File: config.mk
export PLATFORM = asap7
export DESIGN_NAME = csc_pipe
export DESIGN_NICKNAME = d
export VERILOG_FILES = /design/src/rtl/csc_pipe.sv
export SDC_FILE = /design/constraint.sdc
export NUM_CORES = 1
export LEC_CHECK = 0
export ABC_AREA = 1
export CORE_ASPECT_RATIO = 0.7
export CORE_MARGIN = 1
export CORE_UTILIZATION = 31
export CORNER = TC
export CTS_BUF_LIST = BUFx8_ASAP7_75t_R
export DETAILED_ROUTE_END_ITERATION = 10
export DONT_BUFFER_PORTS = 1
export GPL_ROUTABILITY_DRIVEN = 0
export PLACE_DENSITY = 0.54
export RECOVER_POWER = 100
export SLEW_MARGIN = 40
export SYNTH_ARGS = -nofsm -noshare
export SYNTH_HDL_FRONTEND = slang
export SYNTH_SLANG_ARGS = --single-unit
File: constraint.sdc
# times in ps, capacitances in fF
create_clock -name clk -period 720 [get_ports clk]
set_clock_uncertainty 15 [all_clocks]
set_input_delay 144 -clock clk [delete_from_list [all_inputs] [get_ports clk]]
set_output_delay 144 -clock clk [all_outputs]
set_load 2 [all_outputs]
File: src/rtl/csc_pipe.sv
// csc_pipe: three-stage, backpressured RGB<->YCbCr (BT.601 studio range) converter.
// Pixel, mode and sideband move together; the whole pipe stalls only on a held output.
module csc_pipe #(
    parameter int DW = 8,
    parameter int UW = 2
) (
    input  logic            clk,
    input  logic            rst,
    input  logic            s_valid,
    output logic            s_ready,
    input  logic            s_mode,
    input  logic [3*DW-1:0] s_data,
    input  logic [UW-1:0]   s_user,
    output logic            m_valid,
    input  logic            m_ready,
    output logic [3*DW-1:0] m_data,
    output logic [UW-1:0]   m_user,
    output logic            m_mode
);

    localparam int S  = DW - 8;
    localparam int PW = DW + 14;

    localparam logic signed [PW-1:0] OFF16  = PW'(16 << S);
    localparam logic signed [PW-1:0] OFF128 = PW'(128 << S);
    localparam logic signed [PW-1:0] RND    = PW'(128);
    localparam logic signed [PW-1:0] MAXV   = PW'((1 << DW) - 1);

    function automatic logic signed [PW-1:0] mul(
        input logic signed [PW-1:0] x,
        input int                   k
    );
        return x * PW'(k);
    endfunction

    function automatic logic [DW-1:0] sat(input logic signed [PW-1:0] x);
        logic [DW-1:0] r;
        if (x < 0)
            r = '0;
        else if (x > MAXV)
            r = '1;
        else
            r = x[DW-1:0];
        return r;
    endfunction

    logic en;
    assign en      = !m_valid || m_ready;
    assign s_ready = en;

    logic            v1;
    logic            mode1;
    logic [UW-1:0]   user1;
    logic [3*DW-1:0] d1;

    logic                   v2;
    logic                   mode2;
    logic [UW-1:0]          user2;
    logic signed [PW-1:0]   p2 [9];

    logic signed [PW-1:0] x0, x1, x2;
    logic signed [PW-1:0] p [9];

    // Inverse mode removes the studio offsets before the multiplies.
    always_comb begin
        x0 = PW'(d1[3*DW-1:2*DW]);
        x1 = PW'(d1[2*DW-1:DW]);
        x2 = PW'(d1[DW-1:0]);
        if (mode1) begin
            x0 = x0 - OFF16;
            x1 = x1 - OFF128;
            x2 = x2 - OFF128;
        end
        for (int i = 0; i < 9; i++)
            p[i] = '0;
        if (!mode1) begin
            p[0] = mul(x0, 66);
            p[1] = mul(x1, 129);
            p[2] = mul(x2, 25);
            p[3] = mul(x0, -38);
            p[4] = mul(x1, -74);
            p[5] = mul(x2, 112);
            p[6] = mul(x0, 112);
            p[7] = mul(x1, -94);
            p[8] = mul(x2, -18);
        end else begin
            p[0] = mul(x0, 298);
            p[1] = '0;
            p[2] = mul(x2, 409);
            p[3] = mul(x0, 298);
            p[4] = mul(x1, -100);
            p[5] = mul(x2, -208);
            p[6] = mul(x0, 298);
            p[7] = mul(x1, 516);
            p[8] = '0;
        end
    end

    logic signed [PW-1:0] t [3];
    logic [DW-1:0]        q [3];

    always_comb begin
        for (int i = 0; i < 3; i++) begin
            t[i] = (p2[3*i] + p2[3*i+1] + p2[3*i+2] + RND) >>> 8;
            if (!mode2)
                t[i] = t[i] + ((i == 0) ? OFF16 : OFF128);
            q[i] = sat(t[i]);
        end
    end

    always_ff @(posedge clk or posedge rst) begin
        if (rst) begin
            v1      <= 1'b0;
            mode1   <= 1'b0;
            user1   <= '0;
            d1      <= '0;
            v2      <= 1'b0;
            mode2   <= 1'b0;
            user2   <= '0;
            p2      <= '{default: '0};
            m_valid <= 1'b0;
            m_data  <= '0;
            m_user  <= '0;
            m_mode  <= 1'b0;
        end else if (en) begin
            v1      <= s_valid;
            mode1   <= s_mode;
            user1   <= s_user;
            d1      <= s_data;
            v2      <= v1;
            mode2   <= mode1;
            user2   <= user1;
            p2      <= p;
            m_valid <= v2;
            m_data  <= {q[0], q[1], q[2]};
            m_user  <= user2;
            m_mode  <= mode2;
        end
    end

endmodule

# ---- After elaboration in Yosys (flattened, before gate mapping)
# Cells that the tools add are included.
# Widths: inputs -> output; s select.
dict set report classes {
  add_sub_neg 15
  mul 14
  n_lt_le_gt_ge 6
  muxes 13
  n_reduce_logical 2
}
# op count
set op_table {}
lappend op_table {{$mux 198} 1}
lappend op_table {{$add 22x22->22} 6}
lappend op_table {{$mux 22} 6}
lappend op_table {{$add 22x9->22 const B} 3}
lappend op_table {{$gt 22x9->1 const B} 3}
lappend op_table {{$lt 22x1->1 const B} 3}
lappend op_table {{$mul 22x7->21 const B} 3}
lappend op_table {{$mux 8} 6}
lappend op_table {{$mul 22x4->18 const B} 2}
lappend op_table {{$add 14x9->15 const B} 2}
lappend op_table {{$mul 22x10->22 const B} 1}
lappend op_table {{$mul 22x5->18 const B} 1}
lappend op_table {{$mul 22x5->21 const B} 1}
lappend op_table {{$mul 22x6->20 const B} 1}
lappend op_table {{$mul 22x6->21 const B} 1}
lappend op_table {{$mul 22x6->22 const B} 1}
lappend op_table {{$mul 22x9->20 const B} 1}
lappend op_table {{$mul 22x9->21 const B} 1}
lappend op_table {{$mul 22x9->22 const B} 1}
lappend op_table {{$sub 8x8->9 const B} 2}
lappend op_table {{$add 14x6->15 const B} 1}
lappend op_table {{$sub 8x5->9 const B} 1}
lappend op_table {{$logic_not 1->1} 1}
lappend op_table {{$logic_or 1x1->1} 1}
dict set report word_totals {
  ff_bits 258
  input_bits 31
  output_inout_bits 29
  elab_cells 70
}

# ---- Longest topological paths before layout
# Gate-level depths: netlist of run 1.
dict set report logic_depth {
  depth_word 8
  ltp_mapped 26
  depth_no_buf 25
}

# ---- Least setup slack after synthesis of run 1
# Ideal clock, no wire load.
dict set report synth_timing {
  path_type {reg2reg}
  startpoint {register d1[12]}
  endpoint {register p2[102] (netlist bit)}
  arrival_ps 717.8
  t_required_ps 696.5
  path_slack_ps -21.3
  path_stages_with_launch 21
  n_path_buf 1
  synth_period_minus_slack_ps 741.3
  cell_sequence {DFFASRHQNx1 > BUFx3 > INVx1 > NAND2x1 > FAx1 > INVx1 > FAx1 > FAx1 > OA21x2 > AOI22x1 > FAx1 > INVx1 > FAx1 > INVx1 > FAx1 > INVx1 > FAx1 > MAJx2 > MAJx2 > XNOR2x2 > AO21x1}
}
dict set report synth_between {
  elab_chain_cells 4
  elab_cells_between_ends 5
}
# element line_no
set synth_rtl {}
lappend synth_rtl {{from (decl)} 54} ;# logic [3*DW-1:0] d1;
lappend synth_rtl {{from (signal assigned)} 129} ;# d1 <= s_data;
lappend synth_rtl {{$sub 8x8->9} 71} ;# x1 = x1 - OFF128;
lappend synth_rtl {{$mux 22 *} 69} ;# if (mode1) begin
lappend synth_rtl {{$mul 22x7->21 or $mul 22x6->20 (tied branches)} 33} ;# return x * PW'(k);
lappend synth_rtl {{$mux 198 *} 76} ;# if (!mode1) begin
lappend synth_rtl {{to (signal assigned)} 133} ;# p2 <= p;
lappend synth_rtl {{to (decl)} 59} ;# logic signed [PW-1:0] p2 [9];
# Mark *: on every way between the ends. The rest lies on a longest branch, timed or not.
# A chain may end at the register's enable or synchronous reset.

# ---- Worst setup path in the final report of run 1
dict set report layout_timing {
  startpoint {register d1[2]}
  endpoint {register p2[147] (netlist bit)}
}
dict set report layout_between {
  elab_chain_cells 4
  elab_cells_between_ends 5
}
# element line_no
set layout_rtl {}
lappend layout_rtl {{$sub 8x8->9} 72} ;# x2 = x2 - OFF128;
lappend layout_rtl {{$mux 22 *} 69}
lappend layout_rtl {{$mul 22x6->22 or $mul 22x10->22 (tied branches)} 33}
lappend layout_rtl {{$mux 198 *} 76}
# Marks and branches as above.

==> results.ini, run 1 <==
[critical_path]
cp.required_ps=754
cp.arrival_ps=744
crit_fanout=7
regToRegSetupSlack_ps=10
path_class=register to register
end_kind=register
cp-start-kind=register

[synth]
yosysUniqueCellTypes=41
ys.flop_type=DFFASRHQNx1
synthesis.area_sq_um=317
ys_warn_count=1
syn_area_per_cell_sq_um=0.125
ys_seq_area_share_pct=23.0
synth_seq_cells=193
async_flop_share_pct=100
syn_inst=2540

[grt]
grt_pass1_wl_microns=11400
grt_pass1_vias=18500
grt_max_degree=84
grt.overflow.total=0
track_usage_pct=8.11

[timing]
rsz0062_at_grt=true
finalSetupTns_ps=0
max_freq_ghz=1.41
worstMarginPinSlew_ps=329
post-route-period-util_pct=98.7
slew_headroom_pct=-2.82
finalCriticalPeriod_ps=710
hold_viol=0
drv_slew=31
setup-violations-final=0

[flow_run]
cap_violations=0

[placed_design]
place_hpwl_microns=6290
io_buffers=0
dpl_cell_area_sq_um=333

[die]
dieWidth_microns=40.2
coreArea_sq_um=1010
initial_core_util_pct=31.4
fp.dieH_microns=28.8
die_area_sq_um=1160
io_pins=60
fp-row-count=98

[status]
status=finished, violations left
failed_checks=slew limit

[clocking]
holdBufCountCts=0
cts.sinks=193
cts_max_level=4
clock_path_buffers=2
cts_root_buf=BUFx8
numCtsBuffers=17
cts_tree=built
clkLatencyLatePin_ps=76
clkTransAtPathRegs_ps=21

[final_layout]
nNetsFinal=2959
design_area_sq_um=340
drive_gt1_share_pct=27.6
area_growth_pct=7.16
diodes=0

[routing]
antenna_left=0
via_count=21800
dr.pass1.iters=4
drtIter0Drc=566
drc=0
drt-total-wl_microns=7740
routedWlPerCell_microns=2.57
via_per_inst=7.23

[hold_path]
hp-class=register to register

==> routing by layer <==
metal	track usage, %	wire length [microns]
M6	0	1
M7	0	0
M5	1.23	123
M4	2.68	799
M2	22.9	3600
M3	13.3	3220
==> synthesized netlist by cell type, types with 3 or more instances <==
master | instances | area, sq um
INVx1 | 436 | 19.1
XOR2x2 | 231 | 37.0
NOR2x1 | 212 | 18.5
NAND2x1 | 208 | 18.2
AND2x2 | 195 | 17.1
DFFASRHQNx1 | 193 | 73.2
AO21x1 | 180 | 15.7
FAx1 | 167 | 34.1
OAI21x1 | 125 | 14.6
AOI21x1 | 92 | 10.7
BUFx2 | 82 | 5.98
XNOR2x2 | 68 | 10.9
OA21x2 | 60 | 6.12
AO221x1 | 43 | 6.27
AND3x1 | 37 | 3.24
AO32x1 | 26 | 3.03
AOI22x1 | 24 | 3.50
OR3x1 | 23 | 2.01
NAND3x1 | 20 | 3.21
OAI22x1 | 20 | 2.92
MAJx2 | 19 | 2.49
OR2x2 | 11 | 0.962
NAND2x2 | 9 | 1.31
BUFx3 | 8 | 0.700
INVx2 | 8 | 0.467
NOR3x1 | 7 | 1.12
AND2x4 | 4 | 0.583
OA211x2 | 4 | 0.467
OA22x2 | 4 | 0.583
XOR2x1 | 4 | 0.700
AO22x1 | 3 | 0.394
BUFx4f | 3 | 0.350
NOR2x2 | 3 | 0.437
==> worst max-delay path, stage by stage (launching register included) <==
cell and delay [ps]:
DFFASRHQNx1 74, BUFx6f 28, XNOR2x2 35, AO21x2 29
XOR2x2 40, XOR2x2 31, XOR2x2 42, NOR2x2 16
AO21x1 28, FAx1 23, INVx1 19, FAx1 24
INVx1 19, FAx1 35, INVx1 23, FAx1 26
INVx1 22, FAx1 31, OR2x2 29, AO22x2 22
XNOR2x2 35, XNOR2x2 27, OAI22x1 11
==> cells by family after synthesis <==
logic type	Yosys count	synth area share, %
other	1	0.0138
buffers and inverters	540	8.49
adder cells (fa/ha/maj)	186	11.5
XOR/XNOR	303	15.3
AND/OR/NAND/NOR	732	21.2
AO/OA/AOI/OAI	585	20.5
flip-flops	193	23.0
==> placed cells by master (no fill, tap or decap), types with 3 or more instances in the layout <==
cell	Yosys	layout
BUFx8	0	18
AND2x2	195	195
NOR2x2	3	4
DFFASRHQNx1	193	193
AOI22x1	24	24
XOR2x1	4	4
NAND2x1	208	202
FAx1	167	167
OAI21x1	125	125
OA22x2	4	4
TIEHIx1	1	193
BUFx6f	2	7
OA21x2	60	60
OR2x2	11	11
NAND2x2	9	15
OAI22x1	20	20
MAJx2	19	19
AO21x1	180	180
BUFx2	82	12
INVx1	436	434
NOR3x1	7	7
BUFx3	8	84
NAND3x1	20	20
AO32x1	26	26
AND3x1	37	37
INVx5	0	3
AND2x4	4	4
XOR2x2	231	231
INVx4	1	3
OR3x1	23	23
INVx2	8	13
AO221x1	43	43
AOI21x1	92	92
XNOR2x2	68	68
NOR2x1	212	211
OA211x2	4	4
==> cell type report <==
class / count / area (sq um)
clock inverter: 13 / 1.31
timing repair buffer: 105 / 9.48
fill: 4925 / 670
tie: 193 / 8.44
multi-input combinational: 1806 / 218
sequential: 193 / 73.2
tap: 246 / 7.17
clock buffer: 18 / 3.15
inverter: 445 / 19.7
==> timing repair <==
| item | 4_1_cts | 5_1_grt |
|---|---|---|
| gates resized for setup | 0 | 14 |
| endpoints found under the setup margin | 0 | 11 |
| setup buffers | 0 | 22 |
==> flip-flops by register name, indices dropped and copies added, names as in the netlist <==
name and count:
d1 24, m_data 24, m_mode 1, m_user 2, m_valid 1, mode1 1, mode2 1, p2 133
user1 2, user2 2, v1 1, v2 1
==> final timing paths <==
| path | from | endpoint | depth (start not counted) |
|---|---|---|---|
| max in group asynchronous | rst | d1[14]$_DFFE_PP0P_ | 3 |
| worst min register to register | user2[0]$_DFFE_PP0P_ | user2[0]$_DFFE_PP0P_ | 1 |
| worst max register to register | d1[2]$_DFFE_PP0P_ | p2[147]$_DFFE_PP0P_ | 22 |
| min in group asynchronous | rst | m_data[22]$_DFFE_PP0P_ | 1 |
| worst max-delay path | d1[2]$_DFFE_PP0P_ | p2[147]$_DFFE_PP0P_ | 22 |
| worst min-delay path | user2[0]$_DFFE_PP0P_ | user2[0]$_DFFE_PP0P_ | 1 |
==> stage by stage <==
step	hold WS, ps	util, %	worst slack, ps	cells
2_1_floorplan	41.7	-	-9.48	2732
3_3_place_gp	43.4	33.0	11.2	2961
3_5_place_dp	44.2	33.0	10.5	2961
4_1_cts	42.8	33.4	2.85	2992
5_1_grt	45.5	33.7	-13.8	3019
6_report	43.1	33.7	9.52	3019
Power of run 1 is left out: the tool's default activity adds up to more than one toggle a clock period on the data nets, which glitch-free logic cannot reach.
==> inputs of run 2 (changes only) <==
CELL_PAD_IN_SITES_DETAIL_PLACEMENT = 1   (was unset)
CELL_PAD_IN_SITES_GLOBAL_PLACEMENT = 1   (was unset)
PLACE_DENSITY = 0.62   (was 0.54)
==> results.ini, run 2 (synthesis gave the netlist of run 1 again) <==
[critical_path]
cp.depth=20
path_buf_inv=5
path_class=register to register
crit_fanout=4
critical_path.top_delay_family=adder cells
crit_top_cell=FAx1
rr_worst_depth=20
startpoint=d1[4]$_DFFE_PP0P_
regToRegSetupSlack_ps=11
cp.arrival_ps=741
r2r-start=d1[4]$_DFFE_PP0P_
end_kind=register
path_cells=BUFx3, FAx1, XNOR2x2, XOR2x2, XOR2x2, AO21x1, FAx1, INVx1, FAx1, INVx1, FAx1, INVx1, FAx1, INVx1, FAx1, OR2x2, AO22x2, XNOR2x2, XNOR2x2, OAI22x1
crit_slowest_cell=FAx1
cpPeakStageDelay_ps=80
cp.required_ps=752
reg2reg_to=p2[147]$_DFFE_PP0P_
cp-start-kind=register
cp-endpoint=p2[147]$_DFFE_PP0P_

[timing]
hold_viol=0
max_freq_ghz=1.41
drv_slew=97
post-route-period-util_pct=98.5
setup-violations-final=0
worstMarginPinSlew_ps=504
rsz0062_at_grt=true
slew_headroom_pct=-57.5
finalCriticalPeriod_ps=709

[placed_design]
dp.cells=2965
io_buffers=0
place_hpwl_microns=6930
dpl_cell_area_sq_um=334

[clocking]
numCtsBuffers=17
holdBufCountCts=0
clkLatencyLatePin_ps=74
cts_max_level=4
cts.sinks=193
clkTransAtPathRegs_ps=25
clock_path_buffers=2
cts_tree=built
cts_root_buf=BUFx8

[die]
fp-row-count=98
initial_core_util_pct=31.4
io_pins=60
coreArea_sq_um=1010
dieWidth_microns=40.2
die_area_sq_um=1160
fp.dieH_microns=28.8

[grt]
grt_max_degree=97
track_usage_pct=8.89
grt_pass1_wl_microns=12600
grt_pass1_vias=20300
grt.overflow.total=0

[routing]
drc=0
m2_length_microns=3860
drt-total-wl_microns=8520
via_count=22600
wl_m4_microns=744
antenna_left=0
routedWlPerCell_microns=2.80
wl_m3_microns=3790
drtIter0Drc=590
via_per_inst=7.43
dr.pass1.iters=5

[status]
failed_checks=capacitance limit, slew limit
status=finished, violations left

[hold_path]
hp-class=register to register

[final_layout]
design_area_sq_um=344
seq_area_sq_um=73.2
largest_reg_flops=133
regMostFlops=p2
nNetsFinal=2980
diodes=0
top_regs=p2 x133, d1 x24, m_data x24
mostFrequentLayoutCells=INVx1, XOR2x2, NOR2x1
drive_gt1_share_pct=28.2
area_growth_pct=8.35
multi_input_area_sq_um=218
fillers=5841
final_common_cell=INVx1
instances_no_fill=3041

[flow_run]
cap_violations=1

run 2: cell types whose count changed in the layout (fill, tap and decap cells not counted), moves of 2 or more:
cell / change
BUFx24: +2
BUFx2: +3
BUFx3: +10
INVx5: -2
BUFx16f: +2
INVx3: +3
BUFx4f: -2
BUFx6f: +3
INVx2: -2
run 2: routing by layer:
layer	track usage, %	up-vias	share of wire [%]
M7	0	-	0
M6	0	0	0
M5	1.34	0	1.5
M4	2.24	82	8.7
M3	16.0	1126	45
M2	24.1	13500	45
M1	-	7939	-
run 2: how the worst min path moves through the flow:
stage                              start                    to  slack, ps  cells past startpoint
floorplan           user2[0]$_DFFE_PP0P_  user2[0]$_DFFE_PP0P_         42                      1
global placement    user2[0]$_DFFE_PP0P_  user2[0]$_DFFE_PP0P_         43                      1
detailed placement  user2[0]$_DFFE_PP0P_  user2[0]$_DFFE_PP0P_         45                      1
CTS                 user2[0]$_DFFE_PP0P_  user2[0]$_DFFE_PP0P_         44                      1
global route                   s_data[4]     d1[4]$_DFFE_PP0P_         46                      1
finish              user2[0]$_DFFE_PP0P_  user2[0]$_DFFE_PP0P_         43                      1
run 2: final cells by class:
type | count | area share [%]
Multi-Input combinational cell | 1806 | 63.3
Tap cell | 246 | 2.09
Clock inverter | 14 | 0.559
Tie cell | 193 | 2.45
Clock buffer | 18 | 0.916
Sequential cell | 193 | 21.3
Timing Repair Buffer | 126 | 3.70
Inverter | 445 | 5.73
run 2: repair_timing:
item	in CTS	in global routing
gates cloned	1	0
resized for setup	4	15
pin swaps	10	22
setup buffers	5	34
endpoints found under the setup margin	3	12
run 2: metrics by stage:
stage	setup slack, ps	hold slack [ps]	util [%]	TNS [ps]
final	10.9	43.3	34.1	0
after global routing	-9.82	45.8	34.1	-19.4
after CTS	1.48	44.1	33.6	0
after detailed placement	0.760	44.6	33.1	0
after global placement	6.01	43.5	33.0	0
after floorplan	-9.48	41.7	-	-9.48
Power of run 2 is left out for the same reason.
==> inputs of run 3 (changes only) <==
CELL_PAD_IN_SITES_DETAIL_PLACEMENT = 2   (was 1)
CELL_PAD_IN_SITES_GLOBAL_PLACEMENT = 2   (was 1)
PLACE_DENSITY = 0.68   (was 0.62)
clock period = 700 ps   (was 720 ps; I/O delays follow)
==> results.ini, run 3 (synthesis gave the netlist of run 1 again) <==
[timing]
drv_slew=47
post-route-period-util_pct=99.8
worst_slack_ps=1.09
slew_headroom_pct=-33.0
finalSetupTns_ps=0
worstMarginPinSlew_ps=426
hold_viol=0
max_freq_ghz=1.43
setup-violations-final=0
rsz0062_at_grt=true
finalCriticalPeriod_ps=699

[grt]
grt_pass1_vias=21200
grt.overflow.total=0
track_usage_pct=9.27
grt_max_degree=67
grt_pass1_wl_microns=13100

[die]
initial_core_util_pct=31.4
die_area_sq_um=1160
dieWidth_microns=40.2
fp.dieH_microns=28.8
coreArea_sq_um=1010
io_pins=60
fp-row-count=98

[routing]
via_per_inst=7.40
antenna_left=0
via_count=22600
wl_m3_microns=4020
routedWlPerCell_microns=2.88
drt-total-wl_microns=8810
drtIter0Drc=471
wl_m4_microns=613
drc=0
dr.pass1.iters=4
m2_length_microns=4060

[clocking]
cts_max_level=4
numCtsBuffers=17
clock_path_buffers=2
holdBufCountCts=0
cts_tree=built
clkLatencyLatePin_ps=75
cts_root_buf=BUFx8
cts.sinks=193
clkTransAtPathRegs_ps=22

[status]
status=finished, violations left
failed_checks=slew limit

[critical_path]
crit_fanout=3
path_class=register to register
cp.required_ps=735
cp-start-kind=register
cp.arrival_ps=734
end_kind=register

[final_layout]
nNetsFinal=2999
area_growth_pct=8.94
top_regs=p2 x133, d1 x24, m_data x24
drive_gt1_share_pct=28.9
instances_no_fill=3060
largest_reg_flops=133
diodes=0
regMostFlops=p2
fillers=5795
final_common_cell=INVx1
mostFrequentLayoutCells=INVx1, XOR2x2, NOR2x1

[placed_design]
io_buffers=0
place_hpwl_microns=7380
dp.cells=2991
pre_cts_ws_ps=-25.6

[hold_path]
hp-class=register to register

[flow_run]
cap_violations=0

-- run 3: changes by cell type in the layout (fill, tap and decap cells not counted), sizes merged --
cell | before | now
BUF | 144 | 163
CKINVDC | 3 | 6
INV | 456 | 453
-- run 3: final cells by class --
cell class	instances	area [sq um]	area share (%)
well taps	246	7.17	2.07
multi-input cells	1806	218	63.0
repair buffers	145	13.5	3.89
clock inverters	14	2.86	0.826
tie cells	193	8.44	2.44
inverters	445	19.8	5.72
flip-flops and latches	193	73.2	21.2
clock buffers	18	3.15	0.911
-- run 3: path summary, 6_finish.rpt --
path | cells after the start | end | startpoint | slack, ps
max reg2reg | 21 | p2[147]$_DFFE_PP0P_ | d1[2]$_DFFE_PP0P_ | 1
max in group asynchronous | 3 | d1[12]$_DFFE_PP0P_ | rst | 198
min in group asynchronous | 1 | m_data[17]$_DFFE_PP0P_ | rst | 143
min | 1 | user2[1]$_DFFE_PP0P_ | user2[1]$_DFFE_PP0P_ | 43
max | 21 | p2[147]$_DFFE_PP0P_ | d1[2]$_DFFE_PP0P_ | 1
min reg2reg | 1 | user2[1]$_DFFE_PP0P_ | user2[1]$_DFFE_PP0P_ | 43
-- run 3: worst max-delay path, stage by stage, from the launching register on --
cell and delay, ps:
DFFASRHQNx1 81, INVx4 17, NAND2x2 12, NAND2x2 15
XNOR2x2 39, XOR2x2 39, FAx1 58, XNOR2x2 48
FAx1 37, INVx1 19, FAx1 24, INVx1 18
FAx1 28, INVx1 19, FAx1 28, INVx1 22
FAx1 30, OR2x2 29, AO22x2 22, XNOR2x2 35
XNOR2x2 28, OAI22x1 11
-- run 3: layer usage --
layer  vias to the layer above  GRT usage, %  part of all wire, %
M1                        7977             -                    -
M2                       13600          25.1                   46
M3                         952          17.1                   46
M4                          70          1.94                  7.0
M5                           0          1.25                  1.3
M6                           0             0                    0
M7                           -             0                    0
-- run 3: timing repair --
action	4_1_cts	5_1_grt
pin swaps	13	36
endpoints found under the setup margin	15	19
resized for setup	4	8
setup buffers	18	16
-- run 3: through the flow --
stage | hold slack (ps) | util (%) | instance area, sq um
after floorplan | 41.7 | - | 327
after global placement | 43.4 | 33.2 | 335
after detailed placement | 44.1 | 33.3 | 337
after CTS | 43.4 | 34.1 | 344
after global routing | 42.2 | 34.2 | 346
final | 43.3 | 34.2 | 346
Power of run 3 is left out for the same reason.
